[src/rtl/lsu_mem_ctrl.sv]
// ---------------------------------------------------------------------------
// lsu_mem_ctrl
//
// Load/store controller for the MEM stage. Takes the access held in the
// EX/MEM register, issues it on the data-memory req/gnt/rvalid bus, builds
// byte enables and lane-replicated store data, and aligns/extends load data.
// The pipeline (IF..MEM) is stalled until the access completes. Misaligned
// accesses are never issued; bus errors and timeouts abort the access.
//
// Parameters
//   TIMEOUT         cycles spent in REQ+WAIT without completion before abort
//
// Ports
//   clk, rstn       clock, synchronous active-low reset
//   flush_i         MEM-stage instruction is killed this cycle
//   is_load_mem     MEM instruction is a load
//   is_store_mem    MEM instruction is a store
//   mem_op_mem      funct3 (000 B, 001 H, 010 W, 100 BU, 101 HU)
//   alu_result_mem  effective byte address
//   rs2_data_mem    store source data
//   stall_o         hold IF..MEM (combinational)
//   load_data_o     aligned/extended load result, valid with load_valid_o
//   load_valid_o    1-cycle pulse: load completed
//   misalign_o      1-cycle pulse: access misaligned, not issued
//   bus_err_o       1-cycle pulse: response error or timeout
//   dmem_*_o        request channel (req, we, word addr, byte enables, wdata)
//   dmem_*_i        grant, response valid/data/error
// ---------------------------------------------------------------------------
module lsu_mem_ctrl #(
    parameter int unsigned TIMEOUT = 16
) (
    input  logic        clk,
    input  logic        rstn,
    input  logic        flush_i,
    input  logic        is_load_mem,
    input  logic        is_store_mem,
    input  logic [2:0]  mem_op_mem,
    input  logic [31:0] alu_result_mem,
    input  logic [31:0] rs2_data_mem,
    output logic        stall_o,
    output logic [31:0] load_data_o,
    output logic        load_valid_o,
    output logic        misalign_o,
    output logic        bus_err_o,
    output logic        dmem_req_o,
    output logic        dmem_we_o,
    output logic [31:0] dmem_addr_o,
    output logic [3:0]  dmem_be_o,
    output logic [31:0] dmem_wdata_o,
    input  logic        dmem_gnt_i,
    input  logic        dmem_rvalid_i,
    input  logic [31:0] dmem_rdata_i,
    input  logic        dmem_err_i
);

    localparam int unsigned TIMER_W = (TIMEOUT > 1) ? $clog2(TIMEOUT) : 1;

    typedef enum logic [1:0] {
        S_IDLE,
        S_REQ,
        S_WAIT,
        S_DRAIN
    } state_t;

    state_t state_q, state_d;

    logic [TIMER_W-1:0] timer_q;
    logic               timer_hit;

    // Registered request context needed to finish the access.
    logic [2:0]  req_op_q;
    logic [1:0]  req_off_q;
    logic        req_load_q;

    // Incoming access decode.
    logic        access;
    logic        is_wr;
    logic [1:0]  off;
    logic        size_h;
    logic        size_w;
    logic        misaligned;
    logic [3:0]  be_d;
    logic [31:0] wdata_d;

    // FSM outputs.
    logic start;
    logic done;
    logic fire_misalign;
    logic fire_err;
    logic fire_load;

    logic [31:0] rdata_sh;
    logic [31:0] load_ext;

    assign access = (is_load_mem | is_store_mem) & ~flush_i;
    // A simultaneous load+store flag is treated as a load.
    assign is_wr  = is_store_mem & ~is_load_mem;
    assign off    = alu_result_mem[1:0];

    // op[1] set selects word (covers 010, 011, 110, 111); op[2] only marks
    // the unsigned load variants and has no effect on size.
    assign size_w = mem_op_mem[1];
    assign size_h = ~mem_op_mem[1] & mem_op_mem[0];

    assign misaligned = (size_h & off[0]) | (size_w & (off != 2'b00));

    assign timer_hit = (timer_q == TIMER_W'(TIMEOUT - 1));

    // Byte enables and lane-replicated store data for the incoming access.
    always_comb begin
        // NOTE: every signal written here gets a default first, so no path
        // leaves it unassigned and no latch is inferred.
        be_d    = 4'b1111;
        wdata_d = '0;
        if (is_wr) begin
            if (size_w) begin
                be_d    = 4'b1111;
                wdata_d = rs2_data_mem;
            end else if (size_h) begin
                be_d    = 4'b0011 << off;
                wdata_d = {2{rs2_data_mem[15:0]}};
            end else begin
                be_d    = 4'b0001 << off;
                wdata_d = {4{rs2_data_mem[7:0]}};
            end
        end
    end

    // Next-state logic and completion events.
    always_comb begin
        state_d       = state_q;
        start         = 1'b0;
        done          = 1'b0;
        fire_misalign = 1'b0;
        fire_err      = 1'b0;
        fire_load     = 1'b0;

        unique case (state_q)
            S_IDLE: begin
                if (access) begin
                    if (misaligned) begin
                        done          = 1'b1;
                        fire_misalign = 1'b1;
                    end else begin
                        start   = 1'b1;
                        state_d = S_REQ;
                    end
                end
            end

            S_REQ: begin
                // A grant takes precedence: once the bus has accepted the
                // request a response is owed, so a flush in the same cycle
                // must drain it rather than drop it.
                if (dmem_gnt_i) begin
                    state_d = flush_i ? S_DRAIN : S_WAIT;
                end else if (flush_i) begin
                    state_d = S_IDLE;
                end else if (timer_hit) begin
                    done     = 1'b1;
                    fire_err = 1'b1;
                    state_d  = S_IDLE;
                end
            end

            S_WAIT: begin
                if (dmem_rvalid_i) begin
                    // A response in the flush cycle is consumed silently;
                    // waiting in DRAIN for a second one would never end.
                    state_d = S_IDLE;
                    if (!flush_i) begin
                        done = 1'b1;
                        if (dmem_err_i) begin
                            fire_err = 1'b1;
                        end else if (req_load_q) begin
                            fire_load = 1'b1;
                        end
                    end
                end else if (flush_i) begin
                    state_d = S_DRAIN;
                end else if (timer_hit) begin
                    done     = 1'b1;
                    fire_err = 1'b1;
                    state_d  = S_IDLE;
                end
            end

            S_DRAIN: begin
                if (dmem_rvalid_i) begin
                    state_d = S_IDLE;
                end
            end

            default: state_d = S_IDLE;
        endcase
    end

    // In DRAIN done is never set, so a new access simply waits.
    assign stall_o = access & ~done;

    // Load alignment and extension from the registered request.
    always_comb begin
        rdata_sh = dmem_rdata_i >> {req_off_q, 3'b000};
        if (req_op_q[1]) begin
            load_ext = dmem_rdata_i;
        end else if (req_op_q[0]) begin
            load_ext = req_op_q[2] ? {16'h0000, rdata_sh[15:0]}
                                   : {{16{rdata_sh[15]}}, rdata_sh[15:0]};
        end else begin
            load_ext = req_op_q[2] ? {24'h000000, rdata_sh[7:0]}
                                   : {{24{rdata_sh[7]}}, rdata_sh[7:0]};
        end
    end

    // State register.
    always_ff @(posedge clk) begin
        // NOTE: sequential state uses non-blocking assignments so every
        // register samples pre-edge values regardless of statement order.
        if (!rstn) begin
            state_q <= S_IDLE;
        end else begin
            state_q <= state_d;
        end
    end

    // Request channel, timer and result registers.
    always_ff @(posedge clk) begin
        if (!rstn) begin
            timer_q      <= '0;
            req_op_q     <= '0;
            req_off_q    <= '0;
            req_load_q   <= 1'b0;
            dmem_req_o   <= 1'b0;
            dmem_we_o    <= 1'b0;
            dmem_addr_o  <= '0;
            dmem_be_o    <= '0;
            dmem_wdata_o <= '0;
            load_data_o  <= '0;
            load_valid_o <= 1'b0;
            misalign_o   <= 1'b0;
            bus_err_o    <= 1'b0;
        end else begin
            // The request is visible exactly while the FSM sits in REQ.
            dmem_req_o <= (state_d == S_REQ);

            if (start) begin
                timer_q      <= '0;
                req_op_q     <= mem_op_mem;
                req_off_q    <= off;
                req_load_q   <= ~is_wr;
                dmem_we_o    <= is_wr;
                dmem_addr_o  <= {alu_result_mem[31:2], 2'b00};
                dmem_be_o    <= be_d;
                dmem_wdata_o <= wdata_d;
            end else if ((state_q == S_REQ || state_q == S_WAIT) && !timer_hit) begin
                // Saturates so a grant on the last allowed cycle still
                // leaves the access at its limit in WAIT.
                timer_q <= timer_q + 1'b1;
            end

            load_valid_o <= fire_load;
            misalign_o   <= fire_misalign;
            bus_err_o    <= fire_err;
            if (fire_load) begin
                load_data_o <= load_ext;
            end
        end
    end

endmodule

[config.mk]
export PLATFORM = asap7
export DESIGN_NAME = lsu_mem_ctrl
export DESIGN_NICKNAME = d
export VERILOG_FILES = /design/src/rtl/lsu_mem_ctrl.sv
export SDC_FILE = /design/constraint.sdc
export NUM_CORES = 1
export LEC_CHECK = 0
export BUFFER_PORTS_ARGS = -buffer_cell BUFx4_ASAP7_75t_R
export CAP_MARGIN = 20
export CELL_PAD_IN_SITES_DETAIL_PLACEMENT = 0
export CELL_PAD_IN_SITES_GLOBAL_PLACEMENT = 2
export CORE_ASPECT_RATIO = 0.7
export CORE_UTILIZATION = 34
export CORNER = WC
export CTS_CLUSTER_DIAMETER = 20
export DETAILED_ROUTE_END_ITERATION = 8
export PLACE_DENSITY = 0.95
export SYNTH_ARGS = -nofsm -noshare
export SYNTH_HDL_FRONTEND = slang
export SYNTH_SLANG_ARGS = --single-unit
[constraint.sdc]
# times in ps, capacitances in fF
create_clock -name clk -period 730 [get_ports clk]
set_clock_uncertainty 5 [all_clocks]
set_input_delay 109.5 -clock clk [delete_from_list [all_inputs] [get_ports clk]]
set_output_delay 109.5 -clock clk [all_outputs]
set_load 2 [all_outputs]
==> flow_metrics.env, run 1 <==
export IMPL_status="completed"
export IMPL_final_area_sq_um=109
export IMPL_syn_cell_area_sq_um=85.0
export IMPL_synth_distinct_cells=32
export IMPL_cts_buffers=17
export IMPL_period_minus_slack_ps=612
export IMPL_ant_nets=0
export IMPL_critPathArrivalTime_ps=497
export IMPL_crit_fanout=6
export IMPL_track_usage_pct=8.45
export IMPL_netlist_top_cells_count="148 x INVx1, 115 x DFFHQNx1, 107 x AO21x1, 50 x OA211x2, 47 x BUFx2"
export IMPL_fin_cells=976
export IMPL_cts_tree="done"
export IMPL_core_sq_um=244
export IMPL_m2_length_microns=959
export IMPL_clk_pin_slew_ps=21
export IMPL_routed_wl_m4_microns=278
export IMPL_cts_hold_buf=0
export IMPL_post_place_cells=944
export IMPL_cts_setup_buffers=0
export IMPL_crit_type="reg2out"
export IMPL_fmax_mhz=1630
export IMPL_cpMaxStageDelayCell="DFFHQNx1"
export IMPL_slew_viol_final=0
export IMPL_grt_start_max_net_pins=47
export IMPL_final_fill_count=1250
export IMPL_cts_resized=0
export IMPL_vias=6957
export IMPL_placedInstanceArea_sq_um=103
export IMPL_rsz0062_at_grt="false"
export IMPL_synth_top_cells_by_area="DFFHQNx1 39%, AO21x1 11%, INVx1 7.6%, OA211x2 6.9%, AO32x1 4.7%"
export IMPL_synthCells=714
export IMPL_num_rows=48
export IMPL_gp_congestion=0.555
export IMPL_p_per_area_nw_per_um2=3710
export IMPL_grt_pass1_wl_microns=3330
export IMPL_hpwl_microns=1690
export IMPL_cts_sinks=115
export IMPL_crit_required_ps=616
export IMPL_irDropWorstVdd_mv=1.37
export IMPL_io_pins=213
export IMPL_diodes=0
export IMPL_yosysTopAreaCell="DFFHQNx1"
export IMPL_die_h_microns=15.2
export IMPL_clockRootBuffer="BUFx4"
export IMPL_postRouteWirelength_microns=2230
export IMPL_crit_chain="OR4x1, OR5x1, AND5x1, BUFx4"
export IMPL_fin_util_pct=44.6
export IMPL_cts_buffer_depth=2
export IMPL_synth_async_reset_ratio_pct=0
export IMPL_synth_most_common_cell="INVx1"
export IMPL_hold_class="in2reg"
export IMPL_cp_top_family="simple AND/OR/NAND/NOR gates"
export IMPL_drt_iter0_drc=204
export IMPL_post_route_period_util_pct=83.8
export IMPL_synth_yosys_seq_area_share_pct=39.5
export IMPL_viasPerCell=7.13
export IMPL_grt_pass1_vias=6306
export IMPL_start_util_pct=34.8
export IMPL_firstDrtPassIters=4
export IMPL_layout_drive_gt1_share_pct=43.4
export IMPL_h_tree_depth=4
export IMPL_setup_slack_ps=118
export IMPL_fin_nets=974
export IMPL_critPathMaxStageDelay_ps=109
export IMPL_synth_seq_cells=115
export IMPL_dp_slack_ps=140
export IMPL_synthFlopType="DFFHQNx1"
export IMPL_die_area_sq_um=318
export IMPL_startpoint_type="register"
export IMPL_setup_viol=0
export IMPL_tns_ps=0
export IMPL_io_buffers=210
export IMPL_hold_slack_ps=23.4
export IMPL_wl_per_cell_microns=2.28
export IMPL_wl_m3_microns=859
export IMPL_hold_violations=0
export IMPL_cap_violations=0
export IMPL_relSlewSlack_pct=32.9
export IMPL_yosysWarnings=1
export IMPL_synth_avg_cell_area_sq_um=0.119
export IMPL_p_total_mw=0.405
export IMPL_worstMarginPinSlew_ps=215
export IMPL_leakage_nw=1660
export IMPL_path_buf_inv=1
export IMPL_yosysTopAreaCellShare_pct=39.5
export IMPL_area_delta_synth_final_pct=28.3
export IMPL_crit_path_end_kind="output pin"
export IMPL_die_width_microns=20.9
export IMPL_drc=0
export IMPL_insertion_delay_ps=124
export IMPL_globalRouteOverflowTotal=0
[kinds of logic after synthesis]
family                    share of synthesized area, %
DFF                                               39.5
and+or+nand+nor                                   11.0
buffers and inverters                             15.8
AOI/OAI and AO/OA                                 33.5
xor gates and xnor gates                         0.189
other                                           0.0515
[worst paths after layout]
| path | start | endpoint | slack [ps] | depth (start not counted) |
|---|---|---|---|---|
| setup / recovery | timer_q[1] | stall_o | 118 | 4 |
| setup reg to reg | req_off_q[1] | load_data_o[27] | 179 | 5 |
| hold / removal | alu_result_mem[20] | dmem_addr_o[20] | 23 | 2 |
| hold reg to reg | dmem_wdata_o[24] | dmem_wdata_o[24] | 72 | 1 |
[final cells by class]
class,instances,area [sq um],area share [%]
multi-input cells,365,38.0,34.8
repair buffers,217,22.0,20.1
clock inverters,3,0.219,0.201
clock buffers,29,5.90,5.42
flip-flops and latches,115,33.5,30.8
well taps,96,2.80,2.57
tie cells,2,0.0875,0.0802
inverters,149,6.53,5.99
[sequential cells by signal, indices dropped and copies added, names as in the netlist, 2 cells and up]
| register | count |
|---|---|
| dmem_wdata_o | 32 |
| load_data_o | 32 |
| dmem_addr_o | 30 |
| dmem_be_o | 4 |
| timer_q | 4 |
| req_op_q | 3 |
| req_off_q | 2 |
| state_q | 2 |
[power by group]
group,leakage [nW],switching [mW],total [mW],internal [mW]
Combinational,1240,0.0253,0.0553,0.0288
Clock,125,0.0612,0.194,0.133
Sequential,295,0.00212,0.155,0.153
Total,1660,0.0886,0.405,0.315
[placed cells by master, fill, tap and decap left out, types with 3 or more instances in the layout]
cell type / netlist / final
AND2x2: 32 / 32
BUFx2: 47 / 9
BUFx24: 0 / 3
OA21x2: 19 / 19
NAND2x1: 26 / 26
OA211x2: 50 / 50
AND5x1: 4 / 4
AND3x1: 7 / 7
AO21x1: 107 / 107
OAI22x1: 7 / 7
AND4x1: 3 / 3
OR3x1: 8 / 8
AO32x1: 34 / 34
BUFx10: 0 / 20
NOR2x1: 12 / 12
INVx1: 148 / 148
DFFHQNx1: 115 / 114
AO22x2: 20 / 20
BUFx4: 0 / 211
AO22x1: 16 / 16
INVx3: 0 / 3
OR2x2: 5 / 5
[routing by layer]
metal | up-vias | GRT usage [%] | share of wire [%]
M1 | 2693 | - | -
M5 | 4 | 3.55 | 5.8
M7 | - | 0 | 0
M6 | 0 | 0 | 0
M3 | 511 | 13.3 | 39
M2 | 3631 | 21.0 | 43
M4 | 118 | 4.08 | 12
Power figures use the tool's default switching activity.
==> run 2: changes to the inputs <==
--- a/config.mk
+++ b/config.mk
@@ -10,11 +10,11 @@
 export CELL_PAD_IN_SITES_DETAIL_PLACEMENT = 0
 export CELL_PAD_IN_SITES_GLOBAL_PLACEMENT = 2
 export CORE_ASPECT_RATIO = 0.7
-export CORE_UTILIZATION = 34
+export CORE_UTILIZATION = 28
 export CORNER = WC
 export CTS_CLUSTER_DIAMETER = 20
 export DETAILED_ROUTE_END_ITERATION = 8
-export PLACE_DENSITY = 0.95
+export PLACE_DENSITY = 0.89
 export SYNTH_ARGS = -nofsm -noshare
 export SYNTH_HDL_FRONTEND = slang
 export SYNTH_SLANG_ARGS = --single-unit
==> constraint.sdc (replaced) <==
# times in ps, capacitances in fF
create_clock -name clk -period 561 [get_ports clk]
set_clock_uncertainty 5 [all_clocks]
set_input_delay 84.15 -clock clk [delete_from_list [all_inputs] [get_ports clk]]
set_output_delay 84.15 -clock clk [all_outputs]
set_load 2 [all_outputs]
==> run 2 against run 1 <==
Critical path depth unchanged. Largest cell class unchanged. Final area increased by 3.7%. Setup slack got worse by 99 ps. Worst hold slack worse by 13 ps. Flip-flop and latch count unchanged. Core utilization is 6.6 points lower. Combinational power rose by 40%. Global-route usage is 0.90 points lower. Wire length is 7.1% higher.
==> flow_metrics.env, run 2 (same netlist as run 1, synthesis figures left out) <==
export IMPL_status="completed"
export IMPL_grt_start_max_net_pins=49
export IMPL_fin_nets=1023
export IMPL_wl_per_cell_microns=2.31
export IMPL_cap_violations=0
export IMPL_num_rows=53
export IMPL_tns_ps=0
export IMPL_diodes=0
export IMPL_final_common_cell="BUFx4"
export IMPL_drc=0
export IMPL_cts_buffer_depth=2
export IMPL_globalRouteOverflowTotal=0
export IMPL_area_delta_synth_final_pct=33.1
export IMPL_crit_fanout=4
export IMPL_h_tree_depth=4
export IMPL_setup_viol=0
export IMPL_slew_viol_final=0
export IMPL_crit_required_ps=472
export IMPL_hold_class="in2reg"
export IMPL_die_area_sq_um=378
export IMPL_whs_path_depth=2
export IMPL_viasPerCell=6.94
export IMPL_layout_drive_gt1_share_pct=46.6
export IMPL_ant_nets=0
export IMPL_worstMarginPinSlew_ps=178
export IMPL_largest_registers="dmem_wdata_o: 32 flops, load_data_o: 32 flops, dmem_addr_o: 30 flops"
export IMPL_cts_buffers=17
export IMPL_grt_pass1_wl_microns=3580
export IMPL_startpoint_type="register"
export IMPL_m2_usage_pct=19.0
export IMPL_m4_usage_pct=3.57
export IMPL_hold_violations=0
export IMPL_worst_r2r_path_depth=5
export IMPL_track_usage_pct=7.54
export IMPL_rsz0062_at_grt="false"
export IMPL_io_buffers=210
export IMPL_crit_type="reg2out"
export IMPL_clk_pin_slew_ps=21
export IMPL_gp_congestion=0.550
export IMPL_fmax_mhz=1840
export IMPL_insertion_delay_ps=123
export IMPL_cts_tree="done"
export IMPL_rr_startpoint="state_q[1]"
export IMPL_firstDrtPassIters=4
export IMPL_core_sq_um=298
export IMPL_crit_path_end_kind="output pin"
export IMPL_drt_iter0_drc=255
export IMPL_die_h_microns=16.6
export IMPL_die_width_microns=22.8
export IMPL_relSlewSlack_pct=44.3
export IMPL_placedInstanceArea_sq_um=104
export IMPL_postRouteWirelength_microns=2390
export IMPL_cts_sinks=115
export IMPL_start_util_pct=28.6
export IMPL_p_per_area_nw_per_um2=4720
export IMPL_holdPathEnd="dmem_wdata_o[6]"
export IMPL_post_route_period_util_pct=96.6
export IMPL_clockRootBuffer="BUFx4"
export IMPL_leakage_nw=1710
export IMPL_ff2ff_setup_slack_ps=99
export IMPL_grt_pass1_vias=6430
export IMPL_irDropWorstVdd_mv=1.75
export IMPL_hp_start="rs2_data_mem[6]"
export IMPL_m3_usage_pct=11.4
export IMPL_final_area_sq_um=113
export IMPL_layout_common_cells="211 x BUFx4, 147 x INVx1, 113 x DFFHQNx1"
export IMPL_vias=7181
export IMPL_top_usage_layer="M2"
export IMPL_final_fill_count=1423
export IMPL_critPathArrivalTime_ps=453
export IMPL_reg2reg_to="dmem_wdata_o[28]"
export IMPL_io_pins=213
export IMPL_period_minus_slack_ps=542
export IMPL_hpwl_microns=1790
-- run 2: cell types whose count changed in the layout (fill, tap and decap cells not counted), sizes merged --
cell | previous run | this run
BUF | 246 | 294
-- run 2: how the worst max path moves through the flow --
stage | start | end | depth (start not counted)
after floorplan | state_q[0] | load_data_o[4] | 7
after global placement | mem_op_mem[1] | dmem_wdata_o[26] | 7
after detailed placement | mem_op_mem[1] | dmem_wdata_o[29] | 7
after CTS | timer_q[2] | stall_o | 4
after global routing | timer_q[2] | stall_o | 4
final | timer_q[2] | stall_o | 4
-- run 2: cell type report --
class	count	area (sq um)	share of cell area (%)
Tie cell	2	0.0875	0.0773
Clock buffer	28	5.93	5.25
Inverter	149	6.55	5.79
Sequential cell	115	33.6	29.7
Multi-Input combinational cell	365	38.0	33.6
Clock inverter	3	0.219	0.193
Tap cell	106	3.09	2.73
Timing Repair Buffer	266	25.7	22.7
-- run 2: through the flow --
| stage | worst slack, ps | total power [mW] | hold WS, ps | std cells | utilization, % |
|---|---|---|---|---|---|
| 2_1_floorplan | 135 | 0.252 | 69.4 | 715 | - |
| 3_3_place_gp | 48.4 | 0.281 | 72.3 | 962 | 34.9 |
| 3_5_place_dp | 43.4 | 0.281 | 72.5 | 962 | 34.9 |
| 4_1_cts | 9.87 | 0.537 | 0.665 | 1027 | 37.8 |
| 5_1_grt | 1.00 | 0.549 | 0.969 | 1034 | 38.0 |
| 6_report | 18.8 | 0.534 | 10.2 | 1034 | 38.0 |
-- run 2: layer usage --
layer / part of all wire, % / vias up / wire, microns
M6: 0 / 0 / 0
M3: 39 / 477 / 927
M4: 10 / 136 / 244
M1: - / 2790 / -
M2: 44 / 3776 / 1060
M5: 6.6 / 2 / 157
M7: 0 / - / 0
-- run 2: repair_timing --
| action | 4_1_cts | 5_1_grt |
|---|---|---|
| endpoints found under the setup margin | 1 | 1 |
| hold buffers | 32 | 5 |
| hold endpoints to repair | 32 | 5 |
| gates resized for setup | 0 | 2 |
| pin swaps | 1 | 2 |
| setup buffers | 2 | 2 |
-- run 2: power breakdown --
group	switching [mW]	internal, mW
sequential	0.00191	0.199
clock	0.0807	0.174
combinational	0.0356	0.0407
total	0.118	0.414
-- run 2: worst max-delay path, cell delays in order (launching register included) --
cell,delay [ps]
DFFHQNx1,97
OR4x1,70
OR5x1,78
AND5x1,42
BUFx4,43
==> run 3: changes to the inputs <==
--- a/config.mk
+++ b/config.mk
@@ -6,15 +6,15 @@
 export NUM_CORES = 1
 export LEC_CHECK = 0
 export BUFFER_PORTS_ARGS = -buffer_cell BUFx4_ASAP7_75t_R
-export CAP_MARGIN = 20
 export CELL_PAD_IN_SITES_DETAIL_PLACEMENT = 0
 export CELL_PAD_IN_SITES_GLOBAL_PLACEMENT = 2
 export CORE_ASPECT_RATIO = 0.7
-export CORE_UTILIZATION = 28
+export CORE_UTILIZATION = 32
 export CORNER = WC
 export CTS_CLUSTER_DIAMETER = 20
 export DETAILED_ROUTE_END_ITERATION = 8
-export PLACE_DENSITY = 0.89
+export PLACE_DENSITY = 0.95
+export SETUP_SLACK_MARGIN = 40.0
 export SYNTH_ARGS = -nofsm -noshare
 export SYNTH_HDL_FRONTEND = slang
 export SYNTH_SLANG_ARGS = --single-unit
==> constraint.sdc (replaced) <==
# times in ps, capacitances in fF
create_clock -name clk -period 536 [get_ports clk]
set_clock_uncertainty 5 [all_clocks]
set_input_delay 80.4 -clock clk [delete_from_list [all_inputs] [get_ports clk]]
set_output_delay 80.4 -clock clk [all_outputs]
set_load 2 [all_outputs]
==> run 3 against run 2 <==
Non-clock buffer count up 13. Total power up 3.5%. Count of clock-buffer cells in the layout decreased by 6. Cell count up 0.77%. Setup slack better by 8.7 ps. Flip-flop and latch count unchanged. Via count grew 1.4%. First-iteration DRC count shrank 14%. Worst hold slack gained 5.4 ps. Sequential share of layout area decreased by 0.22 points.
==> flow_metrics.env, run 3 (same netlist as run 1, synthesis figures left out) <==
export IMPL_critPathArrivalTime_ps=423
export IMPL_crit_fanout=3
export IMPL_drc=0
export IMPL_whs_path_depth=3
export IMPL_clockPowerShare_pct=47.1
export IMPL_p_per_area_nw_per_um2=4850
export IMPL_cap_violations=0
export IMPL_area_delta_synth_final_pct=34.1
export IMPL_insertion_delay_ps=124
export IMPL_io_pins=213
export IMPL_wl_per_cell_microns=2.28
export IMPL_die_h_microns=15.6
export IMPL_path_buf_inv=1
export IMPL_swShare_pct=24.5
export IMPL_core_sq_um=262
export IMPL_crit_chain="OR4x1, OR5x1, AND5x1, BUFx6f"
export IMPL_switchingPower_mw=0.136
export IMPL_largest_registers="dmem_wdata_o: 32 flops, load_data_o: 32 flops, dmem_addr_o: 30 flops"
export IMPL_rr_startpoint="state_q[0]"
export IMPL_vias=7283
export IMPL_cts_buffers=17
export IMPL_p_seq_share_pct=38.0
export IMPL_cts_tree="done"
export IMPL_worstMarginPinSlew_ps=154
export IMPL_postRouteWirelength_microns=2370
export IMPL_crit_type="reg2out"
export IMPL_clk_pin_slew_ps=22
export IMPL_post_route_period_util_pct=94.9
export IMPL_tns_ps=0
export IMPL_fin_nets=1036
export IMPL_firstDrtPassIters=4
export IMPL_cpMaxStageDelayCell="DFFHQNx1"
export IMPL_hpwl_microns=1740
export IMPL_layout_common_cells="210 x BUFx4, 148 x INVx1, 113 x DFFHQNx1"
export IMPL_rsz0062_at_grt="true"
export IMPL_critPathMaxStageDelay_ps=86
export IMPL_layout_drive_gt1_share_pct=47.2
export IMPL_p_total_mw=0.553
export IMPL_grt_start_max_net_pins=58
export IMPL_cts_sinks=115
export IMPL_viasPerCell=6.99
export IMPL_startpoint_type="register"
export IMPL_io_buffers=210
export IMPL_p_int_mw=0.416
export IMPL_ff2ff_setup_slack_ps=71
export IMPL_track_usage_pct=8.43
export IMPL_hold_violations=0
export IMPL_die_width_microns=21.5
export IMPL_start_util_pct=32.4
export IMPL_ant_nets=0
export IMPL_power_frac_comb_pct=14.9
export IMPL_cts_buffer_depth=2
export IMPL_hp_start="dmem_gnt_i"
export IMPL_globalRouteOverflowTotal=0
export IMPL_h_tree_depth=4
export IMPL_fmax_mhz=1970
export IMPL_period_minus_slack_ps=508
export IMPL_leakage_nw=1730
export IMPL_irDropWorstVdd_mv=2.01
export IMPL_worst_r2r_path_depth=6
export IMPL_slew_viol_final=0
export IMPL_setup_viol=0
export IMPL_hold_class="in2reg"
export IMPL_crit_required_ps=451
export IMPL_clockRootBuffer="BUFx4"
export IMPL_final_common_cell="BUFx4"
export IMPL_die_area_sq_um=336
export IMPL_gp_congestion=0.548
export IMPL_relSlewSlack_pct=51.8
export IMPL_grt_pass1_vias=6566
export IMPL_cp_top_family="simple AND/OR/NAND/NOR gates"
export IMPL_diodes=0
export IMPL_holdPathEnd="dmem_req_o"
export IMPL_drt_iter0_drc=220
export IMPL_num_rows=50
export IMPL_final_fill_count=1301
export IMPL_status="completed"
export IMPL_crit_path_end_kind="output pin"
export IMPL_grt_pass1_wl_microns=3540
export IMPL_reg2reg_to="dmem_wdata_o[24]"
## run 3: what timing repair did
action	in CTS	in global routing
pin swaps	3	2
setup buffers	9	2
gates resized for setup	3	0
hold buffers	39	1
setup endpoints to repair	1	1
hold endpoints to repair	39	1
## run 3: how the worst max path moves through the flow
stage	from	endpoint	slack [ps]	depth (start not counted)
after global placement	mem_op_mem[1]	dmem_wdata_o[30]	22	7
final	timer_q[0]	stall_o	28	4
after floorplan	state_q[0]	load_data_o[4]	110	7
after CTS	timer_q[0]	stall_o	22	4
after detailed placement	mem_op_mem[1]	dmem_wdata_o[24]	15	7
after global routing	timer_q[0]	stall_o	11	4
## run 3: layer usage
| metal | up-vias | GRT usage [%] | wire [microns] |
|---|---|---|---|
| M5 | 2 | 3.43 | 134 |
| M1 | 2817 | - | - |
| M6 | 0 | 0 | 0 |
| M7 | - | 0 | 0 |
| M3 | 517 | 13.5 | 930 |
| M4 | 126 | 3.38 | 276 |
| M2 | 3821 | 21.5 | 1030 |
## run 3: final cells by class
class	count	area [sq um]	area share [%]
Tie cell	2	0.0875	0.0768
Sequential cell	115	33.6	29.5
Timing Repair Buffer	279	26.7	23.4
Clock inverter	10	1.17	1.02
Clock buffer	22	5.00	4.39
Multi-Input combinational cell	365	38.0	33.3
Tap cell	100	2.92	2.56
Inverter	149	6.53	5.73
## run 3: power by group through the flow
stage	Sequential, mW	Clock (mW)	Combinational (mW)
finish	0.210	0.260	0.0823
global route	0.210	0.271	0.0863
CTS	0.210	0.263	0.0822
detailed placement	0.217	0	0.0772
global placement	0.217	0	0.0772
floorplan	0.217	0	0.0470
## run 3: stage by stage
stage | cells | hold slack, ps | instance area, sq um | utilization, % | setup slack [ps]
final | 1042 | 15.7 | 114 | 43.4 | 27.5
after global routing | 1042 | 7.22 | 114 | 43.4 | 10.5
after CTS | 1039 | 1.46 | 114 | 43.3 | 21.6
after floorplan | 715 | 69.4 | 85.0 | - | 110
after detailed placement | 959 | 71.9 | 104 | 39.6 | 14.7
after global placement | 959 | 72.2 | 104 | 39.6 | 22.1
## run 3: worst min-delay path: stages
cell	delay (ps)
BUFx4	30
AO32x1	37
NOR2x1	16
